File: config.mk
export PLATFORM = ihp-sg13g2
export DESIGN_NAME = serial_output_register
export DESIGN_NICKNAME = d
export VERILOG_FILES = /design/src/rtl/serial_output_register_pkg.sv /design/src/rtl/serial_output_register_dd_bit_counter.sv /design/src/rtl/serial_output_register.sv
export SDC_FILE = /design/constraint.sdc
export NUM_CORES = 1
export LEC_CHECK = 0
export ABC_AREA = 0
export BUFFER_PORTS_ARGS = -buffer_cell sg13g2_buf_2
export CORE_AREA = 17 17 80 83
export DETAILED_ROUTE_END_ITERATION = 12
export DIE_AREA = 0 0 97 100
export PLACE_DENSITY = 0.66
export SLEW_MARGIN = 20
export SYNTH_ARGS = -nofsm -noshare
export SYNTH_HDL_FRONTEND = slang
export SYNTH_HIERARCHICAL = 1
export SYNTH_SLANG_ARGS = --single-unit
File: constraint.sdc
create_clock -name clk -period 1.7 [get_ports clk]
set_clock_uncertainty 0.1 [all_clocks]
set_input_delay 0.255 -clock clk [delete_from_list [all_inputs] [get_ports clk]]
set_output_delay 0.255 -clock clk [all_outputs]
set_load 0.01 [all_outputs]
File: src/rtl/serial_output_register_pkg.sv
// Shared DoubleDabble definitions: frame-state encodings and the default frame width.
// These values are common to the input register, this capture register and the converter.
package serial_output_register_pkg;

    typedef enum logic {
        DD_IDLE  = 1'b0,
        DD_SHIFT = 1'b1
    } dd_state_t;

    localparam int DD_WIDTH = 8;

endpackage

File: src/rtl/serial_output_register_dd_bit_counter.sv
// Frame bit counter for the DoubleDabble serial link.
// Counts accepted bits and flags the bit that completes a WIDTH-bit frame.
module dd_bit_counter #(
    parameter int WIDTH = 8
) (
    input  logic clk,
    input  logic clear,
    input  logic restart,
    input  logic en,
    output logic terminal
);

    localparam int CW = $clog2(WIDTH + 1);

    logic [CW-1:0] count;

    // The bit being accepted now is the last one of the frame.
    always_comb begin
        terminal = en && (count == CW'(WIDTH - 1));
    end

    // Count accepted bits; restart also covers the return to idle, so the count never wraps.
    always_ff @(posedge clk) begin
        if (clear || restart) begin
            count <= '0;
        end else if (en) begin
            count <= count + 1'b1;
        end
    end

endmodule

File: src/rtl/serial_output_register.sv
// Serial-in/parallel-out capture register, receiving end of the DoubleDabble bit stream.
// Bits arrive MSB first; completed words are held on parallel_out behind a valid/ready handshake.
// Optional feature macro: DIGIT_CHECK_EN adds the bcd_error output (any nibble above 9).
module serial_output_register
    import serial_output_register_pkg::*;
#(
    parameter int WIDTH = DD_WIDTH
) (
    input  logic             clk,
    input  logic             clear,
    input  logic             start,
    input  logic             serial_in,
    input  logic             shift_en,
    output logic [WIDTH-1:0] parallel_out,
    output logic             out_valid,
    input  logic             out_ready,
    output logic             busy,
    output logic             overrun
`ifdef DIGIT_CHECK_EN
    ,
    output logic             bcd_error
`endif
);

    dd_state_t        state;
    dd_state_t        state_next;
    logic [WIDTH-1:0] shift_reg;
    logic [WIDTH-1:0] next_word;
    logic             shift_take;
    logic             frame_done;
    logic             load_word;
    logic             drop_word;

    // A bit is accepted only mid-frame and never on the cycle a start restarts the frame.
    always_comb begin
        shift_take = (state == DD_SHIFT) && shift_en && !start;
        next_word  = {shift_reg[WIDTH-2:0], serial_in};
        load_word  = frame_done && !(out_valid && !out_ready);
        drop_word  = frame_done && out_valid && !out_ready;
    end

    dd_bit_counter #(
        .WIDTH (WIDTH)
    ) u_bit_counter (
        .clk      (clk),
        .clear    (clear),
        .restart  (start || frame_done),
        .en       (shift_take),
        .terminal (frame_done)
    );

    // State register.
    always_ff @(posedge clk) begin
        if (clear) begin
            state <= DD_IDLE;
        end else begin
            state <= state_next;
        end
    end

    // Next-state logic: start always (re)opens a frame, the final bit closes it.
    always_comb begin
        state_next = state;
        case (state)
            DD_IDLE: begin
                if (start) begin
                    state_next = DD_SHIFT;
                end
            end
            DD_SHIFT: begin
                if (start) begin
                    state_next = DD_SHIFT;
                end else if (frame_done) begin
                    state_next = DD_IDLE;
                end
            end
            default: state_next = DD_IDLE;
        endcase
    end

    // State-decoded outputs.
    always_comb begin
        busy = (state == DD_SHIFT);
    end

    // Shift register; a start throws away any partial frame.
    always_ff @(posedge clk) begin
        if (clear || start) begin
            shift_reg <= '0;
        end else if (shift_take) begin
            shift_reg <= next_word;
        end
    end

    // Output buffer: load when the slot is free or being consumed this same edge, else drop.
    always_ff @(posedge clk) begin
        if (clear) begin
            parallel_out <= '0;
            out_valid    <= 1'b0;
            overrun      <= 1'b0;
        end else begin
            if (load_word) begin
                parallel_out <= next_word;
                out_valid    <= 1'b1;
            end else if (out_valid && out_ready) begin
                out_valid    <= 1'b0;
            end
            if (drop_word) begin
                overrun <= 1'b1;
            end
        end
    end

`ifdef DIGIT_CHECK_EN
    logic next_bad_digit;

    // Flag any nibble of the incoming word that is not a decimal digit.
    always_comb begin
        next_bad_digit = 1'b0;
        for (int i = 0; i < WIDTH / 4; i++) begin
            if (next_word[i*4 +: 4] > 4'd9) begin
                next_bad_digit = 1'b1;
            end
        end
    end

    // Digit-check flag tracks the word currently held on parallel_out.
    always_ff @(posedge clk) begin
        if (clear) begin
            bcd_error <= 1'b0;
        end else if (load_word) begin
            bcd_error <= next_bad_digit;
        end
    end
`endif

endmodule

Yosys cells after proc, flatten, opt, wreduce, memory -nomap -nowiden
Cells that the tools add are included.

word-level totals
  output and inout port bits = 11
  logic and storage cells = 30
  input port bits = 6
  register bits after elaboration = 22

operators by class
  reduce and logical (&&, ||, !) cells = 15
  bitwise gates (word level) = 1
  equality and inequality tests = 1
  mux-type cells = 6
  $add $sub $neg = 1

operator list
  operator               count
  $logic_and A1 B1 Y1    8
  $mux W1                5
  $add A4 B1 Y4 const B  1
  $eq A4 B3 Y1 const B   1
  $logic_not A1 Y1       3
  $logic_or A1 B1 Y1     3
  $pmux W1 S2            1
  $reduce_bool A2 Y1     1
  $not A1 Y1             1

Longest topological paths before layout
Gate-level depths: netlist (run 1).

  depth in word-level cells = 6
  depth in mapped cells = 7
  gate-level depth less buffers = 7

Hierarchy
Netlist (run 1), hierarchy kept.

modules (own cells, without submodules)
  module                  times used  cells each  area an instance (µm²)
  serial_output_register  1           81          1422.5
  dd_bit_counter          1           17          339.3

Worst setup path before layout (run 1)
OpenSTA, ideal clock, no wires.

  kind = in2reg
  start = input shift_en
  end = register u_bit_counter.count[0]
  library setup time = 0.121 ns
  slack = 0.374 ns
  arrival = 1.106 ns
  stages = 7
  path buffers = 1
  cells stage by stage = nand2_1 nor2_1 nand4_1 nor2_1 buf_2 or2_1 nor3_1

on the way
  word-level cells in the longest chain between the ends = 5

RTL lines
  element                            line                                         RTL
  from (decl)                        serial_output_register.sv:13                 input logic shift_en,
  $logic_and A1 B1 Y1 (2 in series)  serial_output_register.sv:36                 shift_take = (state == DD_SHIFT) && shift_en && !start;
  named net shift_take               serial_output_register.sv:29                 logic shift_take;
  $logic_and A1 B1 Y1                serial_output_register_dd_bit_counter.sv:19  terminal = en && (count == CW'(WIDTH - 1));
  named net frame_done               serial_output_register.sv:30                 logic frame_done;
  $logic_or A1 B1 Y1                 serial_output_register.sv:47                 .restart (start || frame_done),
  $logic_or A1 B1 Y1                 serial_output_register_dd_bit_counter.sv:24  if (clear || restart) begin
  to (signal assigned)               serial_output_register_dd_bit_counter.sv:27  count <= count + 1'b1;
  to (decl)                          serial_output_register_dd_bit_counter.sv:15  logic [CW-1:0] count;

The timed path passes the listed nets, and every way through them passes these cells.
A chain may end at the register's enable or synchronous reset.

Worst setup path in the final report (run 1)
  start = register state, in the netlist busy
  end = register parallel_out[0]

on the way
  word-level cells in the longest chain between the ends = 4

RTL lines
  element                            line                                         RTL
  from (decl)                        serial_output_register.sv:25                 dd_state_t state;
  from (signal assigned)             serial_output_register.sv:57                 state <= state_next;
  $logic_and A1 B1 Y1 (2 in series)  serial_output_register.sv:36
  named net shift_take               serial_output_register.sv:29
  $logic_and A1 B1 Y1                serial_output_register_dd_bit_counter.sv:19
  named net frame_done               serial_output_register.sv:30
  $logic_and A1 B1 Y1                serial_output_register.sv:38                 load_word = frame_done && !(out_valid && !out_ready);
  to (signal assigned)               serial_output_register.sv:103                parallel_out <= next_word;
  to (decl)                          serial_output_register.sv:14                 output logic [WIDTH-1:0] parallel_out,

The timed path passes the listed nets, and every way through them passes these cells.

==> flow_summary.yaml, run 1 <==
clock_tree:
  cts_setup_buffers: 0
  cts_made_buffers: 5
  clockBufferDepth: 2
  clockRootBuffer: "buf_2"
  clk_pin_slew_worst_paths_ps: 70
  cts_tree: "built"
  htreeDepth: 2
  numClockSinks: 22
  clock_latency_ps: 190
global_route:
  grt_usage_pct: 4.691
  grt_max_degree: 9
  grt_antenna_before_repair: 0
  grt_pass1_vias: 813
  grt_pass1_wl_um: 4766
  grt_overflow: 0
critical_path:
  reg2reg_to: "parallel_out[0]"
  required_ps: 1670
  r2r.worst_path.cells: 8
  ff2ff_setup_slack_ps: 230
  worstSetupStartpoint: "busy"
  arrival_ps: 1440
  cp-endpoint: "parallel_out[0]"
  worstReg2RegStart: "busy"
  critPathLaunchType: "flip-flop"
  cp_max_fo: 8
  end_kind: "flip-flop"
  path_class: "flip-flop to flip-flop"
sta:
  timing.fmax_mhz: 679.0
  fin_ws_ps: 227.3
  fin_crit_ps: 1473
  drv_fanout: 0
  hold_violations: 0
  worst_hold_slack_ps: 135.9
  setup_violations: 0
  fin_crit_sh_pct: 86.63
  slew_viol_final: 0
  rsz0062_at_grt: "false"
  tightest_slew_ps: 196.7
  tns_ps: 0
  slew_headroom_pct: 92.15
synthesis:
  syn_area_sq_mm: 0.001762
  yosysWarnings: 4
  syn_avg_cell_area_sq_um: 17.98
  netlist_instances: 98
  synth-simple-area-share_pct: 19.05
  synth_compound_area_share_pct: 13.39
  ys_top_cells_by_area: "dfrbpq_1 61%, a21oi_1 9.3%, nand2_1 6.6%"
  synth-xor-area-share_pct: 3.296
  yosys.area.top_type_share_pct: 61.17
  synthMuxAreaShare_pct: 0
  yosysUniqueCellTypes: 19
  synth_seq_cells: 22
  yosysTopAreaCell: "dfrbpq_1"
  synth_comb_area_leader: "simple AND/OR/NAND/NOR gates"
  synth_seq_area_share_pct: 61.17
status:
  status: "completed"
power:
  peakVddDrop_mv: 3.103
  p_leak_nw: 110.1
  powerDensity_mw_per_mm2: 419.4
drt:
  ant_nets: 0
  viasPerCell: 5.257
  drt_pass1_iterations: 4
  routed_wl_um: 2836
  wl_metal4_um: 3
  vias: 757
  avgRoutedWirePerCell_um: 19.69
  wl_metal3_um: 1317
  drt_iter0_markers: 73
  drt-metal2-wl_um: 1514
  drc: 0
die:
  num_tap_cells: 0
  fp.dieW_um: 97
  core_sq_mm: 0.003774
  rows: 16
  initial_core_util_pct: 46.68
  io_pins: 17
  die_h_um: 100
  dieArea_sq_mm: 0.009700
run:
  maxCapViolCount: 0
cells_and_area:
  areaGrowthSynthToFinish_pct: 20.91
  largest_register_ffs: 8
  fill_cells: 214
  layout_common_cells: "22 x dfrbpq_1, 22 x tiehi, 21 x buf_2"
  multi_input_area_sq_um: 633.2
  nNetsFinal: 150
  regArea_sq_mm: 0.001078
  n_antenna_cell: 0
  drive_above_1_share_pct: 18.06
placed_design:
  dp_hpwl_um: 2255
  gp_congestion: 0.4522
  dp_slack_ps: 122.2
  numPortBuffers: 16
worst_hold_path:
  worstHoldPathType: "primary input to flip-flop"
cells in the mapped netlist:
master    count
nand2_1      16
buf_2         2
nor3_1        3
or2_1         2
xnor2_1       1
o21ai_1       8
nand4_1       1
dfrbpq_1     22
nor2_1        4
and2_1        1
xor2_1        3
nand3_1       9
tiehi         2
inv_2         1
nor2b_2       1
buf_1         2
nand2b_2      1
a21oi_1      18
nor3_2        1
worst min-delay path by stage:
| stage | from | end | depth (start not counted) |
|---|---|---|---|
| 2_1_floorplan | shift_reg[6] | shift_reg[6] | 2 |
| 3_3_place_gp | shift_reg[6] | shift_reg[6] | 2 |
| 3_5_place_dp | overrun | overrun | 2 |
| 4_1_cts | start | busy | 3 |
| 5_1_grt | start | busy | 3 |
| 6_report | start | busy | 3 |
per-stage QoR:
| step | area, sq um | cells | total power, W | util (%) |
|---|---|---|---|---|
| 2_1_floorplan | 1907 | 118 | 0.0007263 | - |
| 3_5_place_dp | 2070 | 137 | 0.0007369 | 54.86 |
| 5_1_grt | 2130 | 144 | 0.0009197 | 56.44 |
| 3_3_place_gp | 2070 | 137 | 0.0007365 | 54.86 |
| 4_1_cts | 2126 | 144 | 0.0008956 | 56.35 |
| 6_report | 2130 | 144 | 0.0008933 | 56.44 |
area by class of cell:
cell class | count | area share [%]
clock inverters | 2 | 0.5111
clock buffers | 5 | 2.129
flip-flops and latches | 22 | 50.60
tie cells | 22 | 7.496
inverters | 1 | 0.3407
multi-input cells | 69 | 29.73
repair buffers | 23 | 9.199
logic make-up after synthesis:
logic type | count (synthesis)
and+or+nand+nor | 39
AOI/OAI and AO/OA | 26
DFF | 22
buffers and inverters | 5
xor gates and xnor gates | 4
other | 2
per-layer routing:
metal | up-vias | part of all wire [%] | track usage [%]
Metal5 | - | 0 | 0
Metal4 | 0 | 0.11 | 0
Metal3 | 2 | 46 | 7.216
Metal1 | 421 | - | -
Metal2 | 334 | 53 | 12.31
critical path: stages (launching register included):
cell and delay, ps:
dfrbpq_1 230, nand2_1 80, nor2_1 150, nand4_1 210, nor2_2 160, inv_2 60
buf_1 150, o21ai_1 120, a21oi_1 90
where the power goes:
part           switching [W]  internal (W)  total (W)
Sequential        0.00000159      0.000696   0.000698
Clock               0.000107     0.0000623   0.000169
Combinational      0.0000183    0.00000802  0.0000263
Total               0.000127      0.000767   0.000893
repair_timing:
item,in CTS,in global routing
endpoints found under the setup margin,0,1
hold buffers,0,0
resized for setup,0,1
No activity file was read; power rests on OpenSTA's default activity.
==> inputs of run 2 (changes only) <==
--- a/config.mk
+++ b/config.mk
@@ -10,7 +10,7 @@
 export CORE_AREA = 17 17 80 83
 export DETAILED_ROUTE_END_ITERATION = 12
 export DIE_AREA = 0 0 97 100
-export PLACE_DENSITY = 0.66
+export PLACE_DENSITY = 0.68
 export SLEW_MARGIN = 20
 export SYNTH_ARGS = -nofsm -noshare
 export SYNTH_HDL_FRONTEND = slang
==> run 2 against run 1 <==
Compared with the run above: non-clock buffer count increased by 1; clock-buffer cell count did not move; sequential power about the same; die area unchanged; fmax grew 0.62%; critical path type unchanged; largest power group unchanged.
==> flow_summary.yaml, run 2 (synthesis gave the netlist of run 1 again) <==
clock_tree:
  cts_setup_buffers: 0
  ctsHoldBuffers: 0
  clockBufferDepth: 2
  cts_made_buffers: 5
  clockRootBuffer: "buf_2"
  htreeDepth: 2
  post_cts_resized: 0
  clock_latency_ps: 200
  clk_pin_slew_worst_paths_ps: 70
  cts_tree: "built"
  numClockSinks: 22
power:
  combPwrFrac_pct: 3.0
  clkPwrFrac_pct: 19.0
  p_sw_w: 0.0001276
  power_frac_seq_pct: 78.0
  powerDensity_mw_per_mm2: 419.2
  power.internal_w: 0.0007667
  p_sw_share_pct: 14.27
  peakVddDrop_mv: 2.402
  p_leak_nw: 109.7
  p_total_w: 0.0008944
drt:
  drc: 0
  wl_metal4_um: 33
  vias: 783
  wl_metal3_um: 1281
  viasPerCell: 5.400
  drt_pass1_iterations: 5
  drt-metal2-wl_um: 1586
  routed_wl_um: 2901
  ant_nets: 0
  drt_iter0_markers: 59
  avgRoutedWirePerCell_um: 20.01
global_route:
  grt_max_degree: 9
  grt_pass1_wl_um: 4809
  grt_pass1_vias: 785
  grt_overflow: 0
  grt_antenna_before_repair: 0
  grt_usage_pct: 4.803
die:
  core_sq_mm: 0.003774
  die_h_um: 100
  io_pins: 17
  initial_core_util_pct: 46.68
  num_tap_cells: 0
  dieArea_sq_mm: 0.009700
  fp.dieW_um: 97
  rows: 16
sta:
  tns_ps: 0
  setup_violations: 0
  fin_crit_sh_pct: 86.10
  tightest_slew_ps: 166.7
  worst_hold_slack_ps: 77.12
  drv_fanout: 0
  timing.fmax_mhz: 683.2
  rsz0062_at_grt: "false"
  slew_headroom_pct: 93.35
  hold_violations: 0
  fin_crit_ps: 1464
  slew_viol_final: 0
cells_and_area:
  layout_common_cells: "22 x dfrbpq_1, 22 x tiehi, 21 x buf_2"
  fill_cells: 212
  areaGrowthSynthToFinish_pct: 21.11
  drive_above_1_share_pct: 17.24
  nNetsFinal: 151
  n_antenna_cell: 0
  largest_register_ffs: 8
placed_design:
  gp_congestion: 0.4511
  dp_hpwl_um: 2278
  numPortBuffers: 16
critical_path:
  slowest_delay_ps: 220
  slowest_stage: "dfrbpq_1"
  critPathLaunchType: "flip-flop"
  end_kind: "flip-flop"
  cp_num_buf_inv: 2
  crit_chain: "nand2_1 > nor2_1 > nand4_1 > nor2_1 > buf_1 > buf_1 > nand3_1 > a21oi_1"
  crit_family: "simple AND/OR/NAND/NOR gates"
  required_ps: 1670
  path_class: "flip-flop to flip-flop"
  cp_max_fo: 6
  arrival_ps: 1430
worst_hold_path:
  worstHoldPathType: "primary input to flip-flop"
status:
  status: "completed"
run:
  maxCapViolCount: 0
==> run 2: cell types whose count changed in the layout (fill, tap and decap cells not counted), sizes merged <==
cell / before / now
buf: 28 / 29
==> run 2: metal layers <==
metal / up-vias / global-route usage [%] / share of wire (%)
Metal1: 423 / - / -
Metal2: 348 / 12.95 / 55
Metal3: 12 / 7.026 / 44
Metal4: 0 / 0.1598 / 1.1
Metal5: - / 0 / 0
==> run 2: power groups by stage <==
stage / Combinational, W / Clock (W) / Sequential, W
finish: 0.0000266 / 0.000170 / 0.000698
global route: 0.0000303 / 0.000202 / 0.000695
CTS: 0.0000260 / 0.000179 / 0.000697
detailed placement: 0.0000259 / 0 / 0.000711
global placement: 0.0000255 / 0 / 0.000711
floorplan: 0.0000153 / 0 / 0.000711
==> run 2: metrics by stage <==
stage	worst slack [ps]	cells	area [sq um]	utilization (%)
floorplan	373.6	118	1907	-
global placement	248.8	138	2077	55.05
detailed placement	154.9	138	2077	55.05
CTS	235.9	145	2134	56.54
global route	47.48	145	2134	56.54
finish	236.4	145	2134	56.54
==> run 2: final cells by class <==
class / instances / area, sq um / area share (%)
tie cells: 22 / 159.7 / 7.483
inverters: 1 / 7.258 / 0.3401
flip-flops and latches: 22 / 1078 / 50.51
clock buffers: 5 / 45.36 / 2.126
clock inverters: 2 / 10.89 / 0.5102
multi-input cells: 69 / 629.6 / 29.51
repair buffers: 24 / 203.2 / 9.524
==> run 2: worst paths after layout <==
| path | from | end | slack (ps) | cells after the start |
|---|---|---|---|---|
| max | busy | parallel_out[6] | 240 | 8 |
| max reg2reg | busy | parallel_out[6] | 240 | 8 |
| min reg2reg | overrun | overrun | 200 | 2 |
| min | clear | busy | 80 | 2 |
==> inputs of run 3 (changes only) <==
--- a/config.mk
+++ b/config.mk
@@ -7,12 +7,11 @@
 export LEC_CHECK = 0
 export ABC_AREA = 0
 export BUFFER_PORTS_ARGS = -buffer_cell sg13g2_buf_2
-export CORE_AREA = 17 17 80 83
+export CORE_ASPECT_RATIO = 1.2
+export CORE_MARGIN = 17
+export CORE_UTILIZATION = 35
 export DETAILED_ROUTE_END_ITERATION = 12
-export DIE_AREA = 0 0 97 100
-export PLACE_DENSITY = 0.68
 export SLEW_MARGIN = 20
 export SYNTH_ARGS = -nofsm -noshare
 export SYNTH_HDL_FRONTEND = slang
-export SYNTH_HIERARCHICAL = 1
 export SYNTH_SLANG_ARGS = --single-unit
==> run 3 against run 2 <==
Compared with the run above: combinational power shrank 6%; non-clock buffer count decreased by 6; core utilization down 13 points; first-iteration DRC count is 54% lower; die area rose by 14%; sequential power increased by 0.6%; sequential cell count is the same; clock power grew 32%; setup slack improved by 190 ps; worst hold slack gained 38 ps; register-to-register slack gained 190 ps; synthesized cell count is 5.1% higher.
==> flow_summary.yaml, run 3 <==
status:
  status: "completed"
sta:
  hold_violations: 0
  slew_viol_final: 0
  tightest_slew_ps: 335.0
  drv_fanout: 0
  fin_crit_sh_pct: 74.71
  tns_ps: 0
  setup_violations: 0
  slew_headroom_pct: 86.64
  fin_crit_ps: 1270
  timing.fmax_mhz: 787.3
  rsz0062_at_grt: "false"
synthesis:
  yosysTopAreaCell: "dfrbpq_1"
  synth_most_common_cell: "nand2_1"
  synth_seq_cells: 22
  syn_area_sq_mm: 0.001771
  yosysWarnings: 1
  ys_top_cells_by_area: "dfrbpq_1 61%, nand2_1 13%, a21oi_1 9.2%"
  synth_common_cells: "32 x nand2_1, 22 x dfrbpq_1, 18 x a21oi_1, 8 x nor2_1"
  netlist_instances: 103
  yosysUniqueCellTypes: 18
  ys.flop_type: "dfrbpq_1"
  synth_seq_area_share_pct: 60.86
  syn_avg_cell_area_sq_um: 17.19
  yosys.area.top_type_share_pct: 60.86
critical_path:
  cp_num_buf_inv: 0
  critPathLaunchType: "flip-flop"
  path_class: "flip-flop to flip-flop"
  crit_chain: "nand3b_1 > nor4_2 > nand2_1 > a21oi_1"
  end_kind: "flip-flop"
  crit_family: "simple AND/OR/NAND/NOR gates"
  slowest_delay_ps: 360
  required_ps: 1660
  cp_max_fo: 8
  slowest_stage: "nor4_2"
  arrival_ps: 1230
clock_tree:
  numClockSinks: 22
  clockBufferDepth: 2
  cts_tree: "built"
  clockRootBuffer: "buf_4"
  post_cts_resized: 0
  ctsHoldBuffers: 0
  cts_setup_buffers: 0
  clk_pin_slew_worst_paths_ps: 40
  clock_latency_ps: 190
  cts_made_buffers: 5
  htreeDepth: 2
drt:
  vias: 720
  wl_metal3_um: 893
  viasPerCell: 5.000
  drt_pass1_iterations: 4
  avgRoutedWirePerCell_um: 18.22
  drt-metal2-wl_um: 1715
  drc: 0
  drt_iter0_markers: 27
  routed_wl_um: 2623
  wl_metal4_um: 14
  ant_nets: 0
power:
  peakVddDrop_mv: 2.654
  power_frac_seq_pct: 73.8
  p_sw_w: 0.0001305
  powerDensity_mw_per_mm2: 448.3
  clkPwrFrac_pct: 23.5
  power.internal_w: 0.0008203
  p_total_w: 0.0009509
  combPwrFrac_pct: 2.6
  p_sw_share_pct: 13.72
  p_leak_nw: 174.3
placed_design:
  numPortBuffers: 16
  dp_hpwl_um: 2135
  gp_congestion: 0.4355
die:
  initial_core_util_pct: 36.42
  dieArea_sq_mm: 0.01107
  io_pins: 17
  num_tap_cells: 0
  die_h_um: 111.9
  fp.dieW_um: 98.94
  core_sq_mm: 0.004863
  rows: 20
cells_and_area:
  nNetsFinal: 150
  mostFrequentLayoutCell: "nand2_1"
  drive_above_1_share_pct: 15.97
  n_antenna_cell: 0
  layout_common_cells: "32 x nand2_1, 22 x dfrbpq_1, 22 x tiehi"
  areaGrowthSynthToFinish_pct: 19.77
  fill_cells: 318
  largest_register_ffs: 8
global_route:
  grt_pass1_vias: 760
  grt_pass1_wl_um: 4449
  grt_overflow: 0
  grt_max_degree: 9
  grt_antenna_before_repair: 0
  grt_usage_pct: 3.823
worst_hold_path:
  worstHoldPathType: "primary input to flip-flop"
run:
  maxCapViolCount: 0
-- run 3: changes by cell type in the layout (fill, tap and decap cells not counted), moves of 3 or more --
cell / before / now
xor2_1: 3 / 0
buf_4: 0 / 5
inv_1: 2 / 5
nand3_1: 9 / 0
nor2_1: 4 / 8
buf_2: 21 / 16
nand2_1: 16 / 32
o21ai_1: 8 / 0
buf_1: 8 / 2
-- run 3: worst register-to-register path, stage by stage, from the launching register on --
cell      delay [ps]
dfrbpq_1         220
nand3b_1         250
nor4_2           360
nand2_1          130
a21oi_1           80
-- run 3: final cells by class --
type                            count  area, sq um  area share (%)
Sequential cell                    22         1078           50.81
Multi-Input combinational cell     72        624.2           29.43
Tie cell                           22        159.7           7.528
Timing Repair Buffer               18        159.7           7.528
Clock buffer                        5        72.58           3.422
Inverter                            3        16.33          0.7699
Clock inverter                      2        10.89          0.5133
-- run 3: logic make-up after synthesis --
kind of cell | share of synthesized area [%]
simple gates | 23.57
flops | 60.86
other cells | 0.4098
buf+inv | 3.484
xor+xnor | 2.459
compound gates | 9.221
-- run 3: final timing paths --
check | start | to | slack (ps) | cells past startpoint
setup / recovery | busy | parallel_out[6] | 430 | 4
hold / removal | clear | busy | 110 | 2
setup reg to reg | busy | parallel_out[6] | 430 | 4
hold reg to reg | overrun | overrun | 180 | 2
-- run 3: per-layer routing --
layer   vias to the layer above  global-route usage, %  part of all wire, %
Metal1                      408                      -                    -
Metal2                      306                  11.59                   65
Metal3                        6                  4.547                   34
Metal4                        0                      0                 0.53
Metal5                        -                      0                    0
-- run 3: per-stage QoR --
step,area (sq um),cells,setup WS (ps),hold WS [ps],utilization (%)
final,2121,144,429.9,114.8,43.62
after global routing,2121,144,290.0,113.0,43.62
after CTS,2121,144,419.6,116.8,43.62
after detailed placement,2038,137,324.7,174.9,41.90
after global placement,2038,137,366.4,171.9,41.90
after floorplan,1923,124,619.9,157.5,-
-- run 3: power groups by stage --
stage	sequential (W)	clock (W)	combinational, W
after global routing	0.000701	0.000258	0.0000288
final	0.000702	0.000224	0.0000250
after CTS	0.000702	0.000233	0.0000245
after detailed placement	0.000711	0	0.0000245
after global placement	0.000711	0	0.0000245
after floorplan	0.000711	0	0.0000163
